## src/rtl/traffic_conflict_monitor.sv

```systemverilog
// -----------------------------------------------------------------------------
// traffic_conflict_monitor
//
// Independent safety monitor for the traffic controller's lamp interface.
// Every clock it samples the four approach lamp triplets and the four walk
// signals. It checks them against the intersection safety rules and latches a
// fault with a cause code. The latched fault drives the all-red override.
//
// Ports
//   clk                   system clock, lamps sampled on every rising edge
//   reset                 synchronous active-high reset
//   sN_r/sN_g/sN_y        lamp drives for approach N (1..4)
//   P1..P4                walk signals (only P3/P4 can conflict with traffic)
//   clear_fault           single-cycle request to leave the fault state
//   fault, force_red      latched fault / all-red override (identical)
//   fault_code            0 none, 1 illegal lamp, 2 group conflict,
//                         3 walk conflict, 4 short yellow
//   armed                 high while actively monitoring (MONITOR/PENDING)
//   fault_cnt             saturating count of fault entries since reset
// -----------------------------------------------------------------------------
module traffic_conflict_monitor #(
    parameter int PERSIST = 2,
    parameter int MIN_YEL = 134217728,
    parameter int YCNT_W  = 28
) (
    input  logic       clk,
    input  logic       reset,
    input  logic       s1_r,
    input  logic       s1_g,
    input  logic       s1_y,
    input  logic       s2_r,
    input  logic       s2_g,
    input  logic       s2_y,
    input  logic       s3_r,
    input  logic       s3_g,
    input  logic       s3_y,
    input  logic       s4_r,
    input  logic       s4_g,
    input  logic       s4_y,
    input  logic       P1,
    input  logic       P2,
    input  logic       P3,
    input  logic       P4,
    input  logic       clear_fault,
    output logic       fault,
    output logic       force_red,
    output logic [2:0] fault_code,
    output logic       armed,
    output logic [7:0] fault_cnt
);

    typedef enum logic [1:0] {
        ST_STARTUP = 2'd0,
        ST_MONITOR = 2'd1,
        ST_PENDING = 2'd2,
        ST_FAULT   = 2'd3
    } state_t;

    localparam logic [YCNT_W-1:0] MIN_YEL_C = YCNT_W'(MIN_YEL);
    localparam logic [YCNT_W-1:0] YCNT_ZERO = {YCNT_W{1'b0}};
    localparam logic [YCNT_W-1:0] YCNT_ONE  = {{(YCNT_W-1){1'b0}}, 1'b1};
    localparam logic [3:0]        PERSIST_C = 4'(PERSIST);

    localparam logic [2:0] CODE_NONE    = 3'd0;
    localparam logic [2:0] CODE_ILLEGAL = 3'd1;
    localparam logic [2:0] CODE_GROUP   = 3'd2;
    localparam logic [2:0] CODE_WALK    = 3'd3;
    localparam logic [2:0] CODE_SHORT_Y = 3'd4;

    // Lamps gathered into per-colour vectors, bit i = approach i+1.
    logic [3:0] lamp_r_s;
    logic [3:0] lamp_g_s;
    logic [3:0] lamp_y_s;
    logic [3:0] one_hot_s;
    logic [3:0] red_only_s;
    logic [3:0] go_s;
    logic [3:0] yel_short_s;
    logic       illegal_s;
    logic       group_s;
    logic       walk_s;
    logic       short_s;
    logic       static_s;
    logic       any_s;
    logic       all_red_s;
    logic [2:0] code_s;
    logic       unused_walk_s;

    logic [YCNT_W-1:0] ycnt_r [4];
    state_t            state_r;
    state_t            state_d;
    logic [3:0]        pcnt_r;
    logic [3:0]        pcnt_d;
    logic              fault_d;
    logic              armed_d;
    logic [2:0]        code_d;
    logic [7:0]        cnt_d;

    assign lamp_r_s = {s4_r, s3_r, s2_r, s1_r};
    assign lamp_g_s = {s4_g, s3_g, s2_g, s1_g};
    assign lamp_y_s = {s4_y, s3_y, s2_y, s1_y};

    // P1/P2 cross group A only, which never conflicts with its own walk.
    assign unused_walk_s = P1 | P2;

    assign one_hot_s  = (lamp_r_s & ~lamp_g_s & ~lamp_y_s) |
                        (~lamp_r_s & lamp_g_s & ~lamp_y_s) |
                        (~lamp_r_s & ~lamp_g_s & lamp_y_s);
    assign red_only_s = lamp_r_s & ~lamp_g_s & ~lamp_y_s;
    assign go_s       = lamp_g_s | lamp_y_s;

    assign illegal_s = |(~one_hot_s);
    assign group_s   = (go_s[0] | go_s[1]) & (go_s[2] | go_s[3]);
    assign walk_s    = (P3 | P4) & (go_s[2] | go_s[3]);
    assign all_red_s = &red_only_s;

    // A non-zero yellow counter means the yellow was lit last cycle; a red-only
    // approach with a counter still below the minimum ended its yellow early.
    always_comb begin
        yel_short_s = 4'b0000;
        for (int i = 0; i < 4; i++) begin
            yel_short_s[i] = red_only_s[i] && (ycnt_r[i] != YCNT_ZERO) &&
                             (ycnt_r[i] < MIN_YEL_C);
        end
    end

    assign short_s  = |yel_short_s;
    assign static_s = illegal_s | group_s | walk_s;
    assign any_s    = static_s | short_s;

    // Cause code with fixed priority group > walk > illegal > short yellow.
    always_comb begin
        if (group_s) begin
            code_s = CODE_GROUP;
        end else if (walk_s) begin
            code_s = CODE_WALK;
        end else if (illegal_s) begin
            code_s = CODE_ILLEGAL;
        end else if (short_s) begin
            code_s = CODE_SHORT_Y;
        end else begin
            code_s = CODE_NONE;
        end
    end

    // Per-approach yellow duration counters, running in every state.
    always_ff @(posedge clk) begin
        for (int i = 0; i < 4; i++) begin
            if (reset) begin
                ycnt_r[i] <= YCNT_ZERO;
            end else if (lamp_y_s[i]) begin
                if (ycnt_r[i] < MIN_YEL_C) begin
                    ycnt_r[i] <= ycnt_r[i] + YCNT_ONE;
                end else begin
                    ycnt_r[i] <= ycnt_r[i];
                end
            end else begin
                ycnt_r[i] <= YCNT_ZERO;
            end
        end
    end

    // State and persist counter register.
    always_ff @(posedge clk) begin
        if (reset) begin
            state_r <= ST_STARTUP;
            pcnt_r  <= 4'd0;
        end else begin
            state_r <= state_d;
            pcnt_r  <= pcnt_d;
        end
    end

    // Next-state logic; a changing violation kind keeps counting in PENDING.
    always_comb begin
        state_d = state_r;
        pcnt_d  = pcnt_r;
        case (state_r)
            ST_STARTUP: begin
                pcnt_d = 4'd0;
                if (all_red_s) begin
                    state_d = ST_MONITOR;
                end else begin
                    state_d = ST_STARTUP;
                end
            end
            ST_MONITOR: begin
                if (short_s) begin
                    state_d = ST_FAULT;
                    pcnt_d  = 4'd0;
                end else if (static_s) begin
                    if (PERSIST_C <= 4'd1) begin
                        state_d = ST_FAULT;
                        pcnt_d  = 4'd0;
                    end else begin
                        state_d = ST_PENDING;
                        pcnt_d  = 4'd1;
                    end
                end else begin
                    state_d = ST_MONITOR;
                    pcnt_d  = 4'd0;
                end
            end
            ST_PENDING: begin
                if (!any_s) begin
                    state_d = ST_MONITOR;
                    pcnt_d  = 4'd0;
                end else if (short_s) begin
                    state_d = ST_FAULT;
                    pcnt_d  = 4'd0;
                end else if ((pcnt_r + 4'd1) >= PERSIST_C) begin
                    state_d = ST_FAULT;
                    pcnt_d  = 4'd0;
                end else begin
                    state_d = ST_PENDING;
                    pcnt_d  = pcnt_r + 4'd1;
                end
            end
            ST_FAULT: begin
                pcnt_d = 4'd0;
                if (clear_fault && !any_s) begin
                    state_d = ST_STARTUP;
                end else begin
                    state_d = ST_FAULT;
                end
            end
            default: begin
                state_d = ST_STARTUP;
                pcnt_d  = 4'd0;
            end
        endcase
    end

    // Output decode from the next state so outputs update on the same edge.
    always_comb begin
        fault_d = (state_d == ST_FAULT);
        armed_d = (state_d == ST_MONITOR) || (state_d == ST_PENDING);
        if ((state_d == ST_FAULT) && (state_r != ST_FAULT)) begin
            code_d = code_s;
            if (fault_cnt != 8'hFF) begin
                cnt_d = fault_cnt + 8'd1;
            end else begin
                cnt_d = fault_cnt;
            end
        end else if (state_d == ST_FAULT) begin
            code_d = fault_code;
            cnt_d  = fault_cnt;
        end else begin
            code_d = CODE_NONE;
            cnt_d  = fault_cnt;
        end
    end

    // Registered outputs.
    always_ff @(posedge clk) begin
        if (reset) begin
            fault      <= 1'b0;
            force_red  <= 1'b0;
            fault_code <= CODE_NONE;
            armed      <= 1'b0;
            fault_cnt  <= 8'd0;
        end else begin
            fault      <= fault_d;
            force_red  <= fault_d;
            fault_code <= code_d;
            armed      <= armed_d;
            fault_cnt  <= cnt_d;
        end
    end

endmodule

```

## config.mk

```make
export PLATFORM = ihp-sg13g2
export DESIGN_NAME = traffic_conflict_monitor
export DESIGN_NICKNAME = d
export VERILOG_FILES = /design/src/rtl/traffic_conflict_monitor.sv
export SDC_FILE = /design/constraint.sdc
export NUM_CORES = 1
export LEC_CHECK = 0
export ABC_AREA = 1
export CAP_MARGIN = 20
export CORE_ASPECT_RATIO = 1.4
export CORE_MARGIN = 25
export CORE_UTILIZATION = 35
export CTS_BUF_LIST = sg13g2_buf_4 sg13g2_buf_8 sg13g2_buf_16
export DETAILED_ROUTE_END_ITERATION = 10
export DONT_BUFFER_PORTS = 1
export PLACE_DENSITY = 0.47
export SLEW_MARGIN = 15
export SYNTH_ARGS = -nofsm -noshare
export SYNTH_HDL_FRONTEND = slang
export SYNTH_SLANG_ARGS = --single-unit
export TNS_END_PERCENT = 20
```

## constraint.sdc

```tcl
create_clock -name clk -period 2.55 [get_ports clk]
set_clock_uncertainty 0.2 [all_clocks]
set_input_delay 0 -clock clk [delete_from_list [all_inputs] [get_ports clk]]
set_output_delay 0 -clock clk [all_outputs]
set_load 0.01 [all_outputs]
```

# Word-level counts from Yosys, hierarchy flattened
# Memories as Yosys holds them, arrays and structs flattened.
# Cells that the tools add are included.
dict set report totals {
  inputBits 19
  n_memories 1
  out_inout_bits 14
  ramBits 112
  elab_cells 160
  reg_bits 19
}
dict set report op_classes {
  n_reduce_logical 22
  muxes 78
  addsub 6
  bitwise_logic 33
  n_lt_le_gt_ge 5
  n_eq_ne 9
}
# name depth word_bits rd rd_clocked_by_memory_dff write_ports line_no
set mem_list {}
lappend mem_list {ycnt_r 4 28 4 0 4 88} ;# logic [YCNT_W-1:0] ycnt_r [4];
# operator count
set op_table {}
lappend op_table {{two-way mux 28 bit} 12}
lappend op_table {{adder 28 x 1 -> 28 bit (second input constant)} 4}
lappend op_table {{< comparator 28 bit (second input constant)} 4}
lappend op_table {{nonzero test 28 bit} 4}
lappend op_table {{two-way mux 1 bit} 51}
lappend op_table {{bitwise AND 4 bit} 6}
lappend op_table {{two-way mux 3 bit} 6}
lappend op_table {{OR 1 bit} 18}
lappend op_table {{inverter 4 bit} 4}
lappend op_table {{two-way mux 4 bit} 3}
lappend op_table {{OR 4 bit} 3}
lappend op_table {{case mux 4 bit (3 select lines)} 1}
lappend op_table {{logical AND 1 bit} 10}
lappend op_table {{adder 8 x 1 -> 8 bit (second input constant)} 1}
lappend op_table {{== test 2 bit (second input constant)} 4}
lappend op_table {{two-way mux 2 bit} 4}
lappend op_table {{inequality test 8 bit (second input constant)} 1}
lappend op_table {{case mux 2 bit (4 select lines)} 1}
lappend op_table {{OR reduction 4 bit} 2}
lappend op_table {{adder 4 x 1 -> 4 bit (second input constant)} 1}
lappend op_table {{== test 2 x 1 -> 1 bit (second input constant)} 2}
lappend op_table {{>= comparator 4 x 2 -> 1 bit (second input constant)} 1}
lappend op_table {{AND reduction 4 bit} 1}
lappend op_table {{bitwise AND 1 bit} 2}
lappend op_table {{other kinds (7)} 7}

# Logic depth before layout (Yosys ltp)
dict set report depth {
  word_depth 17
  depth_mapped 20
  ltp_nobuf 20
}

# Least setup slack after synthesis
# Ideal clock, no wire load.
dict set report synth_timing {
  kind {register to register}
  from {mem ycnt_r[3][0]}
  to {mem ycnt_r[3][25]}
  required_ns 2.231
  t_arrival_ns 1.746
  period_less_slack_ns 2.066
  stages_incl_launch_ff 13
  slack_ns 0.484
  cell_sequence {dfrbpq_1 nand3_1 nor3_2 nand4_1 nor3_2 nand4_1 nor3_2 nand4_1 nor2_2 nand2_2 nor2_2 nand4_1 nand2_1}
}
# element line_no
set synth_lines {}
lappend synth_lines {{from (decl)} 88}

==> reports/metrics.cfg <==
[route]
dr.pass1.iters=4
highest_layer=Metal4
totalWireLength_mm=21.60
drt-metal2-wl_mm=13.17
post_drt_wl_per_cell_um=20.51
dr_wl_metal3_mm=7.898
ant_nets=0
vias_per_cell=5.342
route.metal4.wl_um=529
dr_total_vias=5625
remaining_drc_errors=0
drtIter0Drc=299

[logic_synthesis]
yosysSeqAreaShare=0.5197
synth.ff_latch_count=128
synthTopCellsByArea=dfrbpq_1, nand2_1, nor2_1
ys_warn_count=1
syn_area_um2=12070
synthMuxAreaShare=0
synth_top_area_share=0.5197
synth_flop_cell=dfrbpq_1
yosys.area.top_type=dfrbpq_1
syn_avg_cell_area_um2=14.30
synthSimpleGateAreaFrac=0.3078
synth-xor-area-share=0.01083
synth_comb_area_leader=simple AND/OR/NAND/NOR gates
synth-compound-area-share=0.08977
synth_cells=844
synth_cell_types=26

[layout]
drive_above_1_share=0.06553
layoutNonFillerInstCount=1053
antenna_cells=0
area_delta_synth_final_pct=24.15
finish.utilization=0.4443
fin_nets=1074

[pwr]
peakVddDrop_mv=7.033
leakage_nw=1233
power_density_nw_per_um2=365.0

[timing]
finalHoldViolCount=0
finalWorstSetupSlack_ns=0.1718
holdWs_ns=0.07383
rsz0062_at_grt=true
drv_slew=0
drv_fanout=1
fmax_ghz=0.4205
relSlewSlack=0.8589
fin_crit_sh=0.9326
max_slew.worst_pin.slew_ns=0.3539
layout_min_cycle_time_ns=2.378
setup_viol=0

[floorplan]
die_y_um=269.7
die_x_um=206.9
die_area_um2=55800
core-area_um2=33720
row_count=57
io_pins=33
initial_core_util=0.3579
nWellTaps=0

[clock_network]
htreeDepth=5
numCtsBuffers=49
clock-sinks=128
cts_tree=done
clock_latency_ns=0.37
root_buffer=buf_8
clk_pin_slew_worst_paths_ns=0.02
cts_buffer_depth=3

[global_routing]
grt_use_total=0.05310
overflow=0
antenna_found_initial=0
grt_pass1_vias=5610
grt_start_max_net_pins=17
grt_pass1_wl_mm=34.39

[critical_path]
cp.arrival_ns=2.42
critPathKind=reg -> reg
r2r_slack_ns=0.17
endpoint_kind=register
worstReg2RegEnd=state_r[1]
r2r_cells=10
crit_required_ns=2.59
critPathLaunchType=register
reg2reg_from=ycnt_r[0][13]
cp_max_fo=5

[place]
place_congestion=0.4743
pre_cts_slack_ns=0.2330
placed_cells=977
dp_hpwl_mm=16.01
io_buffers=0

[hold_path]
hold_path_depth=4
min_path_type=in -> reg
worstHoldEndpoint=ycnt_r[3][24]
min_from=s4_y

[run_status]
failed_checks=max-fanout violations
status=finished, violations left

[run]
cap_violations=0

-- placed cells by master, fill, tap and decap left out, types with 9 or more instances in the layout --
cell             n
a21oi_1         46
buf_1           25
buf_16          16
buf_8           33
dfrbpq_1       128
dlygate4sd3_1   24
inv_1          134
nand2_1        116
nand2b_1         9
nand3_1         54
nand4_1         26
nor2_1         105
nor2b_1         16
nor3_1          56
nor4_1          25
o21ai_1         69
tiehi          128
-- layer usage --
layer / GRT usage / vias up
Metal2: 0.1445 / 2368
Metal1: - / 3184
Metal3: 0.07323 / 73
Metal4: 0.002195 / 0
Metal5: 0 / -
-- critical path, stage by stage (launching register included) --
cell and delay [ns]:
dfrbpq_1 0.20, nor4_1 0.24, nand4_1 0.15, o21ai_1 0.18
nand3_1 0.16, nor2b_1 0.14, nand3_1 0.11, nand2_2 0.07
dlygate4sd3_1 0.38, a21oi_1 0.05, dlygate4sd3_1 0.38
-- worst max-delay path by stage --
stage               endpoint          start  slack (ns)  depth (start not counted)
3_3_place_gp   ycnt_r[2][18]   ycnt_r[2][2]        0.27                         17
3_5_place_dp   ycnt_r[2][18]   ycnt_r[2][2]        0.23                         17
2_1_floorplan  ycnt_r[3][25]   ycnt_r[3][0]        0.48                         12
6_report          state_r[1]  ycnt_r[0][13]        0.17                         10
5_1_grt        ycnt_r[3][26]   ycnt_r[3][0]       -0.02                         12
4_1_cts           state_r[1]           s2_y        0.04                         13
-- cell type report --
type,instances,area (um^2)
repair buffers,50,582.4
tie cells,128,929.0
clock buffers,49,1504
fillers,2107,18740
multi-input cells,563,4957
inverters,135,736.6
flip-flops and latches,128,6271
-- stage by stage --
stage               area [um^2]  power [mW]  setup TNS [ns]
floorplan                 12990       2.845               0
global placement          13030       2.869               0
detailed placement        13030       2.869               0
CTS                       14890       5.515               0
global route              14980       5.636        -0.04760
finish                    14980       5.467               0
-- registers in the layout, indices dropped and copies added, names as in the netlist --
name        count
armed           1
pcnt_r          1
ycnt_r        112
force_red       1
fault_code      3
state_r         2
fault_cnt       8
-- synthesized netlist by cell type (5+ instances only) --
library cell,instances
nor3_2,5
nor4_1,25
and2_1,6
a21oi_1,46
xnor2_1,6
inv_1,134
dfrbpq_1,128
nand2_1,117
nor2b_1,16
nor3_1,59
nand2b_1,9
buf_1,17
nand4_1,26
nor2_2,6
o21ai_1,69
nor2_1,106
nand3_1,54
-- power by group --
part / internal, mW / switching (mW)
registers: 2.74 / 0.00865
clock network: 1.86 / 0.738
logic: 0.0432 / 0.0799
total: 4.64 / 0.826
-- cell families (layout without fill, tap and decap cells) --
group,Yosys count,in the layout
compound gates,118,118
other cells,1,128
buf+inv,152,234
flops,128,128
xor+xnor,9,9
simple gates,436,436
-- timing repair --
action	in CTS	in global routing
hold buffers	22	3
setup endpoints to repair	0	12
setup buffers	0	1
resized for setup	0	5
endpoints found under the hold margin	106	3
(Power assumes the default switching activity.)
